[src/rtl/riscv_m_pkg.sv]
// riscv_m_pkg: RV32M FUNC3 encodings, muldiv FSM state encoding and operand helpers
package riscv_m_pkg;
  localparam logic [2:0] F3_MUL    = 3'b000;
  localparam logic [2:0] F3_MULH   = 3'b001;
  localparam logic [2:0] F3_MULHSU = 3'b010;
  localparam logic [2:0] F3_MULHU  = 3'b011;
  localparam logic [2:0] F3_DIV    = 3'b100;
  localparam logic [2:0] F3_DIVU   = 3'b101;
  localparam logic [2:0] F3_REM    = 3'b110;
  localparam logic [2:0] F3_REMU   = 3'b111;
  localparam logic [1:0] S_IDLE = 2'd0;
  localparam logic [1:0] S_MUL  = 2'd1;
  localparam logic [1:0] S_DIV  = 2'd2;
  localparam logic [1:0] S_DONE = 2'd3;
  // rs1 is treated as signed by MULH, MULHSU and the signed divide/remainder ops
  function automatic logic a_signed(input logic [2:0] f3);
    return f3 inside {F3_MULH, F3_MULHSU, F3_DIV, F3_REM};
  endfunction
  function automatic logic b_signed(input logic [2:0] f3);
    return f3 inside {F3_MULH, F3_DIV, F3_REM};
  endfunction
  function automatic logic is_rem(input logic [2:0] f3);
    return f3 inside {F3_REM, F3_REMU};
  endfunction
  function automatic logic [31:0] mag(input logic [31:0] v, input logic s);
    return s && v[31] ? -v : v;
  endfunction
endpackage

[src/rtl/ex_muldiv_unit_if.sv]
// ex_muldiv_unit_if: ID/EX <-> muldiv handshake
// master = ID/EX side (drives START/FUNC3/operands), slave = muldiv unit (drives BUSY/RESULT/RESULT_VALID)
interface ex_muldiv_unit_if;
  logic        START;
  logic [2:0]  FUNC3;
  logic [31:0] OPERAND_A;
  logic [31:0] OPERAND_B;
  logic        BUSY;
  logic [31:0] RESULT;
  logic        RESULT_VALID;
  modport master (output START, FUNC3, OPERAND_A, OPERAND_B, input BUSY, RESULT, RESULT_VALID);
  modport slave (input START, FUNC3, OPERAND_A, OPERAND_B, output BUSY, RESULT, RESULT_VALID);
endinterface

[src/rtl/muldiv_div_core.sv]
// muldiv_div_core: 32-step restoring divider on unsigned magnitudes
// Ports: CLK, RESET; load_i, dividend_i, divisor_i in; quotient_o, remainder_o, done_o out
// quotient_o/remainder_o show the result of the step taken this cycle; done_o marks the final step
module muldiv_div_core (
  input  logic        CLK,
  input  logic        RESET,
  input  logic        load_i,
  input  logic [31:0] dividend_i,
  input  logic [31:0] divisor_i,
  output logic [31:0] quotient_o,
  output logic [31:0] remainder_o,
  output logic        done_o
);
  logic [31:0] r_q, q_q, d_q;
  logic [5:0] cnt_q;
  logic [32:0] sh, t;
  always_comb begin
    sh = {r_q, q_q[31]};
    t = sh - {1'b0, d_q};
    remainder_o = t[32] ? sh[31:0] : t[31:0];
    quotient_o = {q_q[30:0], ~t[32]};
    done_o = cnt_q == 6'd31;
  end
  always_ff @(posedge CLK) begin
    if (RESET) begin
      r_q <= '0;
      q_q <= '0;
      d_q <= '0;
      cnt_q <= '0;
    end else if (load_i) begin
      r_q <= '0;
      q_q <= dividend_i;
      d_q <= divisor_i;
      cnt_q <= '0;
    end else begin
      r_q <= remainder_o;
      q_q <= quotient_o;
      cnt_q <= done_o ? cnt_q : cnt_q + 6'd1;
    end
  end
endmodule

[src/rtl/ex_muldiv_unit.sv]
// ex_muldiv_unit: iterative RV32M multiply/divide unit in the EX stage
// Ports: CLK, RESET (sync, active-high); bus (slave): START, FUNC3, OPERAND_A, OPERAND_B in;
//        BUSY (combinational stall request), RESULT (held until next completion), RESULT_VALID (1-cycle pulse) out
module ex_muldiv_unit
  import riscv_m_pkg::*;
#(
  parameter int XLEN = 32,
  parameter int MUL_CYCLES = 2
) (
  input logic CLK,
  input logic RESET,
  ex_muldiv_unit_if.slave bus
);
  localparam logic [XLEN-1:0] MIN_INT = 32'h8000_0000;
  logic [1:0] state_q, state_d;
  logic [2:0] f3_q;
  logic [XLEN-1:0] a_q, b_q, result_q, result_d;
  logic [5:0] cnt_q, cnt_d;
  logic accept, sgn, dz, ovf, special, mul_last, div_done;
  logic [XLEN-1:0] spec_res, dq, dr, quo, rem, div_res, mul_res;
  logic [63:0] prod;
  muldiv_div_core u_div (
    .CLK(CLK),
    .RESET(RESET),
    .load_i(accept && bus.FUNC3[2]),
    .dividend_i(mag(bus.OPERAND_A, sgn)),
    .divisor_i(mag(bus.OPERAND_B, sgn)),
    .quotient_o(dq),
    .remainder_o(dr),
    .done_o(div_done)
  );
  always_comb begin
    accept = state_q == S_IDLE && bus.START;
    sgn = a_signed(bus.FUNC3);
    dz = bus.OPERAND_B == '0;
    ovf = sgn && bus.OPERAND_A == MIN_INT && bus.OPERAND_B == '1;
    special = bus.FUNC3[2] && (dz || ovf);
    spec_res = is_rem(bus.FUNC3) ? (dz ? bus.OPERAND_A : '0) : (dz ? '1 : MIN_INT);
    // sign-extending to 64 bits gives the exact 33x33 signed product modulo 2^64
    prod = {{32{b_signed(f3_q) & a_q[31] | a_signed(f3_q) & a_q[31]}}, a_q} * {{32{b_signed(f3_q) & b_q[31]}}, b_q};
    mul_res = f3_q == F3_MUL ? prod[31:0] : prod[63:32];
    quo = a_signed(f3_q) && (a_q[31] ^ b_q[31]) ? -dq : dq;
    rem = a_signed(f3_q) && a_q[31] ? -dr : dr;
    div_res = is_rem(f3_q) ? rem : quo;
    mul_last = state_q == S_MUL && cnt_q == 6'(MUL_CYCLES - 1);
    state_d = state_q == S_IDLE ? (bus.START ? (!bus.FUNC3[2] ? S_MUL : special ? S_DONE : S_DIV) : S_IDLE)
            : state_q == S_MUL ? (mul_last ? S_DONE : S_MUL)
            : state_q == S_DIV ? (div_done ? S_DONE : S_DIV)
            : S_IDLE;
    result_d = accept && special ? spec_res
             : mul_last ? mul_res
             : state_q == S_DIV && div_done ? div_res
             : result_q;
    cnt_d = accept ? '0 : state_q == S_MUL ? cnt_q + 6'd1 : cnt_q;
  end
  always_ff @(posedge CLK) begin
    if (RESET) begin
      state_q <= S_IDLE;
      result_q <= '0;
      cnt_q <= '0;
      f3_q <= '0;
      a_q <= '0;
      b_q <= '0;
    end else begin
      state_q <= state_d;
      result_q <= result_d;
      cnt_q <= cnt_d;
      if (accept) begin
        f3_q <= bus.FUNC3;
        a_q <= bus.OPERAND_A;
        b_q <= bus.OPERAND_B;
      end
    end
  end
  assign bus.BUSY = !RESET && (accept || state_q == S_MUL || state_q == S_DIV);
  assign bus.RESULT = result_q;
  assign bus.RESULT_VALID = state_q == S_DONE;
endmodule

[src/flat_wrapper.sv]
// flat-port wrapper written by rule: the top's interface ports become plain ports
module ex_muldiv_unit_flat import riscv_m_pkg::*;
#(
  parameter int XLEN = 32,
  parameter int MUL_CYCLES = 2
)
  (CLK, RESET, bus_START, bus_FUNC3, bus_OPERAND_A, bus_OPERAND_B, bus_BUSY, bus_RESULT, bus_RESULT_VALID);
  ex_muldiv_unit_if bus_i ();
  input logic CLK;
  input logic RESET;
  input wire logic [$bits(bus_i.START)-1:0] bus_START;
  input wire logic [$bits(bus_i.FUNC3)-1:0] bus_FUNC3;
  input wire logic [$bits(bus_i.OPERAND_A)-1:0] bus_OPERAND_A;
  input wire logic [$bits(bus_i.OPERAND_B)-1:0] bus_OPERAND_B;
  output wire logic [$bits(bus_i.BUSY)-1:0] bus_BUSY;
  output wire logic [$bits(bus_i.RESULT)-1:0] bus_RESULT;
  output wire logic [$bits(bus_i.RESULT_VALID)-1:0] bus_RESULT_VALID;
  assign bus_i.START = bus_START;
  assign bus_i.FUNC3 = bus_FUNC3;
  assign bus_i.OPERAND_A = bus_OPERAND_A;
  assign bus_i.OPERAND_B = bus_OPERAND_B;
  assign bus_BUSY = bus_i.BUSY;
  assign bus_RESULT = bus_i.RESULT;
  assign bus_RESULT_VALID = bus_i.RESULT_VALID;
  ex_muldiv_unit #(.XLEN(XLEN), .MUL_CYCLES(MUL_CYCLES)) u_core (.CLK(CLK), .RESET(RESET), .bus(bus_i));
endmodule
[config.mk]
export PLATFORM = ihp-sg13g2
export DESIGN_NAME = ex_muldiv_unit_flat
export DESIGN_NICKNAME = d
export VERILOG_FILES = /design/src/rtl/riscv_m_pkg.sv /design/src/rtl/ex_muldiv_unit_if.sv /design/src/rtl/muldiv_div_core.sv /design/src/rtl/ex_muldiv_unit.sv /design/src/flat_wrapper.sv
export SDC_FILE = /design/constraint.sdc
export NUM_CORES = 2
export LEC_CHECK = 0
export BUFFER_PORTS_ARGS = -buffer_cell sg13g2_buf_1
export CORE_UTILIZATION = 40
export CTS_CLUSTER_DIAMETER = 60
export DETAILED_ROUTE_END_ITERATION = 8
export MAX_ROUTING_LAYER = Metal4
export SYNTH_ARGS = -nofsm -noshare
export SYNTH_HDL_FRONTEND = slang
export SYNTH_SLANG_ARGS = --single-unit
[constraint.sdc]
create_clock -name CLK -period 8.4 [get_ports CLK]
set_clock_uncertainty 0.15 [all_clocks]
set_input_delay 0.84 -clock CLK [delete_from_list [all_inputs] [get_ports CLK]]
set_output_delay 0.84 -clock CLK [all_outputs]
set_load 0.02 [all_outputs]
[ihp-sg13g2_excerpts/config.mk]
# Some lines of ihp-sg13g2/config.mk
# A value set with ?= is a default, which the design's own settings replace.
export DONT_USE_CELLS += \
sg13g2_lgcp_1 \
sg13g2_sighold \
sg13g2_slgcp_1 \
sg13g2_dfrbp_2
export MIN_ROUTING_LAYER    ?= Metal2
export MAX_ROUTING_LAYER    ?= Metal5
[ihp-sg13g2_excerpts/tech.lef]
# Some lines of ihp-sg13g2/lef/sg13g2_tech.lef
LAYER Metal1
  TYPE ROUTING ;
  DIRECTION HORIZONTAL ;
  PITCH 0.42 ;
  WIDTH 0.16 ;
END Metal1
LAYER Metal2
  TYPE ROUTING ;
  DIRECTION VERTICAL ;
  PITCH 0.48 ;
  WIDTH 0.20 ;
END Metal2
LAYER Metal3
  TYPE ROUTING ;
  DIRECTION HORIZONTAL ;
  PITCH 0.42 ;
  WIDTH 0.20 ;
END Metal3
LAYER Metal4
  TYPE ROUTING ;
  DIRECTION VERTICAL ;
  PITCH 0.48 ;
  WIDTH 0.20 ;
END Metal4
LAYER Metal5
  TYPE ROUTING ;
  DIRECTION HORIZONTAL ;
  PITCH 0.42 ;
  WIDTH 0.20 ;
END Metal5
# Some lines of ihp-sg13g2/lef/sg13g2_stdcell.lef
SITE CoreSite
  CLASS CORE ;
  SIZE 0.48 BY 3.78 ;
END CoreSite
[ihp-sg13g2_excerpts/setRC.tcl]
# Some lines of ihp-sg13g2/setRC.tcl
# kohm/um and pF/um, for estimates until the routed wires are extracted.
set_layer_rc -layer Metal2 -resistance 2.53519E-03 -capacitance 1.69121E-04
set_layer_rc -layer Metal3 -resistance 1.54329E-03 -capacitance 1.82832E-04
set_layer_rc -layer Metal4 -resistance 6.31424E-04 -capacitance 1.66454E-04
set_layer_rc -layer Metal5 -resistance 6.84051E-04 -capacitance 8.57431E-05
set_wire_rc -signal -resistance 2.07259E-03 -capacitance 1.73072E-04
set_wire_rc -clock -resistance 2.48603E-03 -capacitance 1.44812E-04
[ihp-sg13g2_excerpts/cells.lib]
/* An excerpt, not the whole library; the values are those that the flow read. Cells: for some kinds
   of gate, the type with the most instances after synthesis. Some cells of the worst setup path
   after synthesis are included. Some of that path's arcs have their delay table, with only the
   index points near the path's slews and loads. Where several tables fit an arc's edges, the
   slowest sets its delay; tables that set no delay on this path are left out. Further tables are
   examples, with their first few index points only. Other cells, attributes and tables are omitted.
   */
/* ihp-sg13g2/lib/sg13g2_stdcell_typ_1p20V_25C.lib */
library (sg13g2_stdcell_typ_1p20V_25C) {
  delay_model : table_lookup;
  capacitive_load_unit (1,pf);
  leakage_power_unit : "1pW";
  time_unit : "1ns";
  voltage_unit : "1V";
  input_threshold_pct_fall : 50;
  input_threshold_pct_rise : 50;
  nom_temperature : 25;
  nom_voltage : 1.2;
  output_threshold_pct_fall : 50;
  output_threshold_pct_rise : 50;
  slew_lower_threshold_pct_fall : 20;
  slew_lower_threshold_pct_rise : 20;
  slew_upper_threshold_pct_fall : 80;
  slew_upper_threshold_pct_rise : 80;
  operating_conditions (sg13g2_stdcell_typ_1p20V_25C) {
    process : 1;
    temperature : 25;
    voltage : 1.2;
  }
  power_lut_template (POWER_7x7ds1) {
    variable_1 : input_transition_time;
    variable_2 : total_output_net_capacitance;
  }
  lu_table_template (TIMING_DELAY_7x7ds1) {
    variable_1 : input_net_transition;
    variable_2 : total_output_net_capacitance;
  }
  cell (sg13g2_a221oi_1) {
    area : 14.5152;
    pin (Y) {
      direction : "output";
      function : "!((A1*A2)+(B1*B2)+C1)";
      timing () {
        related_pin : "A1";
        timing_sense : negative_unate;
        timing_type : combinational;
        when : "(A2 * B1 * !B2 * !C1)";
        cell_rise (TIMING_DELAY_7x7ds1) {
          index_1 ("0.0186, 0.0966");
          index_2 ("0.001, 0.0234, 0.039");
          values ( \
            "0.10679, 0.30735, 0.444921", \
            "0.135137, 0.3378, 0.475713" \
          );
        }
      }
    }
    pin (A1) {
      direction : "input";
      capacitance : 0.00296655;
    }
    pin (A2) {
      direction : "input";
      capacitance : 0.00300247;
    }
    pin (B1) {
      direction : "input";
      capacitance : 0.00292453;
    }
    pin (B2) {
      direction : "input";
      capacitance : 0.00302059;
    }
    pin (C1) {
      direction : "input";
      capacitance : 0.0028559;
    }
  }
  cell (sg13g2_buf_1) {
    area : 7.2576;
    cell_leakage_power : 110.317;
    pin (X) {
      direction : "output";
      function : "A";
    }
    pin (A) {
      direction : "input";
      capacitance : 0.00226339;
    }
  }
  cell (sg13g2_buf_16) {
    area : 45.36;
    pin (X) {
      direction : "output";
      function : "A";
      timing () {
        related_pin : "A";
        timing_sense : positive_unate;
        timing_type : combinational;
        cell_rise (TIMING_DELAY_7x7ds1) {
          index_1 ("0.0186, 0.0966, 0.174");
          index_2 ("0.001, 0.3744");
          values ( \
            "0.0559696, 0.129942", \
            "0.09361, 0.168776", \
            "0.118026, 0.195208" \
          );
        }
      }
    }
    pin (A) {
      direction : "input";
      capacitance : 0.0170499;
    }
  }
  cell (sg13g2_nand2_1) {
    area : 7.2576;
    cell_leakage_power : 81.2456;
    pin (Y) {
      direction : "output";
      function : "!(A*B)";
      internal_power () {
        related_pin : "B";
        rise_power (POWER_7x7ds1) {
          index_1 ("0.0186, 0.0966, 0.174");
          index_2 ("0.001, 0.0234");
          values ( \
            "0.00191815, 0.00206323", \
            "0.00176814, 0.00192937", \
            "0.00188254, 0.00186873" \
          );
        }
      }
    }
    pin (A) {
      direction : "input";
      capacitance : 0.00288593;
    }
    pin (B) {
      direction : "input";
      capacitance : 0.00297812;
    }
  }
  cell (sg13g2_nor2_1) {
    area : 7.2576;
    cell_leakage_power : 82.9235;
    pin (Y) {
      direction : "output";
      function : "!(A+B)";
    }
    pin (A) {
      direction : "input";
      capacitance : 0.00304068;
    }
    pin (B) {
      direction : "input";
      capacitance : 0.00291906;
    }
  }
  cell (sg13g2_nor2_2) {
    area : 10.8864;
    pin (Y) {
      direction : "output";
      function : "!(A+B)";
      timing () {
        related_pin : "A";
        timing_sense : negative_unate;
        timing_type : combinational;
        cell_fall (TIMING_DELAY_7x7ds1) {
          index_1 ("0.0186, 0.0966, 0.174");
          index_2 ("0.001, 0.0234");
          values ( \
            "0.0236448, 0.0508169", \
            "0.0488899, 0.091966", \
            "0.0630889, 0.119788" \
          );
        }
      }
    }
    pin (A) {
      direction : "input";
      capacitance : 0.00580332;
    }
    pin (B) {
      direction : "input";
      capacitance : 0.00560432;
    }
  }
  cell (sg13g2_o21ai_1) {
    area : 9.072;
    cell_leakage_power : 126.64;
    pin (Y) {
      direction : "output";
      function : "!((A1+A2)*B1)";
    }
    pin (A1) {
      direction : "input";
      capacitance : 0.00337155;
    }
    pin (A2) {
      direction : "input";
      capacitance : 0.0033406;
    }
    pin (B1) {
      direction : "input";
      capacitance : 0.00320963;
    }
  }
  cell (sg13g2_or2_1) {
    area : 9.072;
    pin (X) {
      direction : "output";
      function : "(A+B)";
      timing () {
        related_pin : "A";
        timing_sense : positive_unate;
        timing_type : combinational;
        cell_fall (TIMING_DELAY_7x7ds1) {
          index_1 ("0.0186, 0.0966");
          index_2 ("0.001, 0.0234");
          values ( \
            "0.0927283, 0.157376", \
            "0.122088, 0.187558" \
          );
        }
      }
    }
    pin (A) {
      direction : "input";
      capacitance : 0.00246875;
    }
    pin (B) {
      direction : "input";
      capacitance : 0.00229712;
    }
  }
  cell (sg13g2_xnor2_1) {
    area : 14.5152;
    cell_leakage_power : 194.767;
    pin (Y) {
      direction : "output";
      function : "!(A^B)";
      internal_power () {
        related_pin : "B";
        rise_power (POWER_7x7ds1) {
          index_1 ("0.0186, 0.0966, 0.174");
          index_2 ("0.001, 0.0234");
          values ( \
            "0.00795466, 0.0079216", \
            "0.00761747, 0.00777512", \
            "0.00762305, 0.00778906" \
          );
        }
      }
    }
    pin (A) {
      direction : "input";
      capacitance : 0.00562179;
    }
    pin (B) {
      direction : "input";
      capacitance : 0.00508831;
    }
  }
  cell (sg13g2_xor2_1) {
    area : 14.5152;
    pin (X) {
      direction : "output";
      function : "(A^B)";
      timing () {
        related_pin : "B";
        timing_sense : positive_unate;
        timing_type : combinational;
        when : "!A";
        cell_rise (TIMING_DELAY_7x7ds1) {
          index_1 ("0.0966, 0.174, 0.3294");
          index_2 ("0.001, 0.0234");
          values ( \
            "0.106176, 0.236836", \
            "0.127468, 0.258204", \
            "0.158904, 0.289961" \
          );
        }
      }
    }
    pin (A) {
      direction : "input";
      capacitance : 0.00574527;
    }
    pin (B) {
      direction : "input";
      capacitance : 0.00513561;
    }
  }
}
---- Cells and area after synthesis, for the excerpt's cell types ----
cells by type
  library cell      number  total area (um^2)
  nand2_1           2015    14624.1
  xnor2_1           1740    25256.4
  o21ai_1           1172    10632.4
  buf_1             997     7235.8
  nor2_1            885     6423.0
  xor2_1            648     9405.8
  or2_1             283     2567.4
  a221oi_1          124     1799.9
  buf_16            39      1769.0
  nor2_2            5       54.4
  other types (32)  4179    51621.5
  total             12087   131389.7

---- Cell delays on the worst setup path before layout ----
OpenSTA, ideal clock, no wires.
start of the path
  path type ............................... register -> register
  clock arrival at the launching flip-flop .. 0.0000 ns
arcs
  library cell    arc       edge in and out  input transition (ns)  output load (pF)  cell delay (ns)  arrival at the output (ns)
  dfrbpq_1        CLK -> Q  rise -> rise     0.0000                 0.0173            0.1948           0.1948
  buf_16          A -> X    rise -> rise     0.0798                 0.0417            0.0937           0.2885
  buf_16          A -> X    rise -> rise     0.0270                 0.0476            0.0693           0.3578
  buf_16          A -> X    rise -> rise     0.0261                 0.0445            0.0682           0.4260
  nand2_1         B -> Y    rise -> fall     0.0253                 0.0057            0.0568           0.4829
  xor2_1          A -> X    fall -> fall     0.0465                 0.0051            0.1092           0.5922
  xnor2_1         B -> Y    fall -> fall     0.0542                 0.0022            0.0916           0.6838
  buf_1           A -> X    fall -> fall     0.0384                 0.0198            0.1076           0.7914
  or2_1           A -> X    fall -> fall     0.0694                 0.0030            0.1177           0.9090
  a221oi_1        A1 -> Y   fall -> rise     0.0284                 0.0052            0.1482           1.0572
  xor2_1          B -> X    rise -> rise     0.1360                 0.0112            0.1764           1.2336
  a22oi_1         B2 -> Y   rise -> fall     0.1266                 0.0022            0.0720           1.3056
  (+25 left out)  -         -                -                      -                 -                -
  o21ai_1         A2 -> Y   rise -> fall     0.0310                 0.0055            0.0623           4.1194
  a21o_2          A1 -> X   fall -> fall     0.0551                 0.0084            0.1429           4.2624
  buf_8           A -> X    fall -> fall     0.0391                 0.0087            0.0756           4.3379
  a21oi_1         B1 -> Y   fall -> rise     0.0197                 0.0058            0.0730           4.4110
  nor2_2          A -> Y    rise -> fall     0.0760                 0.0031            0.0459           4.4569
  a22oi_1         A1 -> Y   fall -> rise     0.0272                 0.0039            0.0740           4.5309
  buf_4           A -> X    rise -> rise     0.0756                 0.0101            0.1089           4.6397
  o21ai_1         A2 -> Y   rise -> fall     0.0301                 0.0031            0.0518           4.6916
  o21ai_1         B1 -> Y   fall -> rise     0.0417                 0.0051            0.0486           4.7402
  xnor2_1         B -> Y    rise -> rise     0.0959                 0.0029            0.1059           4.8460
  a221oi_1        B1 -> Y   rise -> fall     0.0669                 0.0025            0.0719           4.9180
  or2_1           A -> X    fall -> fall     0.0711                 0.0014            0.1137           5.0317
end of the path
  data arrival time ....................... 5.0317 ns
  data required time ...................... 8.1308 ns
  slack ................................... 3.0991 ns

==> parameters.txt <==
Parameter                              Value

Pwr
  Combinational Power Share ... 51.0%
  Share of total power in the clock network ... 26.3%
  Int Pwr ... 3990 uW
  Share of power burned in registers ... 22.7%
  Power dissipated by switching net loads ... 2860 uW
  Proportion of total power due to net switching ... 41.6%
  Maximum vdd ir drop ... 4.39 mV
  Cell area power density ... 54.3 mW/mm2
  Leakage power ... 12.9 uW
  Total power after layout ... 6870 uW

STA
  Period utilization ... 92.1%
  Final count of pins violating max slew ... 0
  Slew of the pin with the lowest slew margin ... 0.787 ns
  Worst hold margin ... 0.129 ns
  Shortest clock period the worst path allows after layout ... 7.73 ns
  Number of endpoints with negative hold slack in the final report ... 0
  Worst slew slack as a fraction of its limit ... 68.6%
  Total of endpoints with negative setup slack in the final report ... 0
  Max-fanout violation count ... 0
  RSZ-0062 raised after global routing ... false
  Fin worst setup slack ... 0.667 ns
  Sum of negative setup slack ... 0 ns
  Max Clock Freq ... 129 MHz

Critical path
  Critical Path Slowest Stage Cell ... sg13g2_a22oi_1
  Category of the worst setup path launch point ... flip-flop
  Crit path DAT ... 7.75 ns
  Largest stage delay on the critical path ... 0.47 ns
  Most used cell, CP ... sg13g2_o21ai_1
  Max FO, Critical Path ... 8
  Worst Path Class, Setup ... reg2reg
  Data required time at the worst endpoint ... 8.42 ns
  Critical Path End Type ... flip-flop

Detailed routing
  Post-route antenna net violation count ... 0
  Vias/cell ... 6.60
  Detailed-router iteration count before antenna repair ... 5
  Wire length reported by the detailed router ... 348000 um
  Total number of vias ... 77400
  Drt drc ... 0
  Starting DRT DRC Count ... 5755
  Average wire length per cell after detail routing ... 29.6 um

Clocking
  TritonCTS clock tree ... done
  Depth of the CTS H-tree ... 3
  CTS clk-pin slew, worst paths ... 0.02 ns
  Max Root-Sink Buffers ... 3
  Inserted Clock Buffers ... 50
  Insertion delay of the later-clocked pin in the worst-skew pair ... 0.30 ns
  Clock root cell ... sg13g2_buf_16
  Total number of clock tree sinks ... 209
  Cts-stage hold buffer count ... 0

Placement
  Final estimated routing congestion in global placement ... 0.694
  Number of input and output port buffers inserted ... 103
  DPL Wire Length ... 300000 um
  Total placed cells including tap cells ... 11600
  Worst-case setup slack after placement ... 0.670 ns

Synthesis
  Share of synthesized area occupied by flip-flops and latches ... 7.79%
  Warnings, synthesis ... 1
  Flip-flop and latch count after synthesis ... 209
  Mean Syn Cell Area ... 10.9 um2
  Number of distinct library cells after synthesis ... 42
  Instance count of the mapped netlist ... 12100
  Most used DFF post-synth ... sg13g2_dfrbpq_1
  Synthesized cell area ... 0.131 mm2

Floorplan
  Die area ... 0.370 mm2
  Top-level port count ... 104
  Rows ... 151
  Well-Tap Cells ... 0
  Initial cell density of the core ... 40.2%
  Core area ... 0.327 mm2
  Die Span Y ... 608 um
  Overall die width ... 608 um

Final layout
  Fraction of final layout cells with drive strength greater than 1 ... 1.42%
  Leading cell type in the layout, fill and taps excluded ... sg13g2_nand2_1
  Number of cells in the finished layout apart from fillers ... 11700
  Synthesis-to-finish area growth ... -3.70%
  Nets@finish ... 11800
  Commonest non-fill, non-tap cells in the layout ... sg13g2_nand2_1, sg13g2_xnor2_1, sg13g2_o21ai_1, sg13g2_nor2_1, sg13g2_buf_1

Min path
  Class of the tightest hold or removal check ... reg2reg

Global routing
  Via count of the first global-routing pass ... 72800
  GRT Total Usage ... 16.0%
  Pin count of the biggest net entering global routing ... 9
  First-pass GRT wire length ... 510000 um
  Antenna violations before repair ... 6
  Overflow left after global routing ... 0

Flow run
  MaxCap Viol Count ... 0

Status
  Result of the run ... complete, no violations
[per-stage QoR]
step | instance area (um2) | util (%)
CTS | 127000 | 38.7
global route | 127000 | 38.7
detailed placement | 123000 | 37.6
finish | 127000 | 38.7
floorplan | 133000 | -
global placement | 123000 | 37.6
[layout make-up]
type / count / area (um2)
diodes: 2 / 10.9
clock buffers: 82 / 3440
clock inverters: 2 / 14.5
fillers: 22000 / 200000
inverters: 286 / 1560
multi-input cells: 10000 / 103000
flip-flops and latches: 209 / 10200
tie cells: 209 / 1520
repair buffers: 904 / 6630
[what timing repair did]
action,4_1_cts,5_1_grt
gates resized for setup,0,0
setup buffers,0,1
endpoints found under the setup margin,0,2
endpoints found under the hold margin,0,0
[synth_stat cells (2+ instances only)]
library cell        n  area share, %
sg13g2_nand2_1   2015             11
sg13g2_xnor2_1   1740             19
sg13g2_o21ai_1   1172            8.1
sg13g2_buf_1      997            5.5
sg13g2_nor2_1     885            4.9
sg13g2_a21oi_1    765            5.3
sg13g2_xor2_1     648            7.2
sg13g2_and2_1     336            2.3
sg13g2_a22oi_1    289            2.4
sg13g2_inv_1      284            1.2
sg13g2_or2_1      283            2.0
sg13g2_a21o_1     271            2.6
sg13g2_nor3_1     261            1.8
sg13g2_nand4_1    247            2.0
sg13g2_nand2b_1   244            1.7
sg13g2_buf_2      241            1.7
sg13g2_dfrbpq_1   209            7.8
sg13g2_nand3_1    207            1.4
sg13g2_nor2b_1    188            1.3
sg13g2_buf_8      145            2.6
sg13g2_buf_4      128            1.4
sg13g2_a221oi_1   124            1.4
sg13g2_and3_1      79           0.76
sg13g2_or3_1       69           0.67
sg13g2_mux2_1      60           0.83
sg13g2_nor4_1      40           0.33
sg13g2_buf_16      39            1.3
sg13g2_and4_1      26           0.29
sg13g2_nand3b_1    24           0.23
sg13g2_nand2_2     20           0.17
sg13g2_or4_1       15           0.17
sg13g2_a21oi_2     11           0.12
sg13g2_and3_2       5          0.048
sg13g2_nor2_2       5          0.041
sg13g2_nor3_2       4          0.050
sg13g2_a21o_2       2          0.022
sg13g2_inv_2        2          0.011
sg13g2_nor4_2       2          0.033
sg13g2_or2_2        2          0.017
[registers in the layout, summed over array words and instances, names as in the netlist]
register            flops
u_core.u_div.cnt_q      6
u_core.cnt_q            6
u_core.b_q             32
u_core.u_div.d_q       32
u_core.u_div.r_q       32
u_core.bus.RESULT      32
u_core.f3_q             3
u_core.a_q             32
u_core.u_div.q_q       32
u_core.state_q          2
[critical path: cells and delay by family (launching register included)]
kind / cells / cell delay, ns
flops: 1 / 0.32
xor+xnor: 8 / 1.75
simple gates: 8 / 0.94
compound gates: 19 / 3.93
buf+inv: 3 / 0.50
[worst paths after layout]
path / cells past startpoint / start / slack [ns] / end
worst min-delay path: 1 / u_core.u_div.cnt_q[5] / 0.13 / u_core.u_div.cnt_q[4]
worst min register to register: 1 / u_core.u_div.cnt_q[5] / 0.13 / u_core.u_div.cnt_q[4]
worst max register to register: 38 / u_core.b_q[17] / 0.67 / u_core.bus.RESULT[27]
worst max-delay path: 38 / u_core.b_q[17] / 0.67 / u_core.bus.RESULT[27]
[routing by layer]
metal | GRT usage [%] | wire length [um] | vias up
Metal1 | - | - | 38400
Metal2 | 25.6 | 153000 | 36300
Metal3 | 20.2 | 165000 | 2785
Metal4 | 1.20 | 30100 | 0
Metal5 | - | 0 | -
[cell families (layout without fill, tap and decap cells)]
group / after synthesis / in the layout / share of synthesized area, %
AND/OR/NAND/NOR: 4959 / 4959 / 31.4
buffers and inverters: 1836 / 1274 / 13.7
multiplexers: 60 / 60 / 0.829
XOR/XNOR: 2388 / 2388 / 26.4
AO/OA/AOI/OAI: 2634 / 2634 / 19.9
flip-flops: 209 / 209 / 7.79
other: 1 / 211 / 0.00552
[power by group through the flow]
stage	sequential, uW	combinational [uW]	clock (uW)
2_1_floorplan	1490	2850	0
3_3_place_gp	1560	3430	0
3_5_place_dp	1570	3440	0
4_1_cts	1560	3460	1780
5_1_grt	1570	3840	1830
6_report	1560	3500	1800
Note: power is estimated with default switching activity, not from simulation.
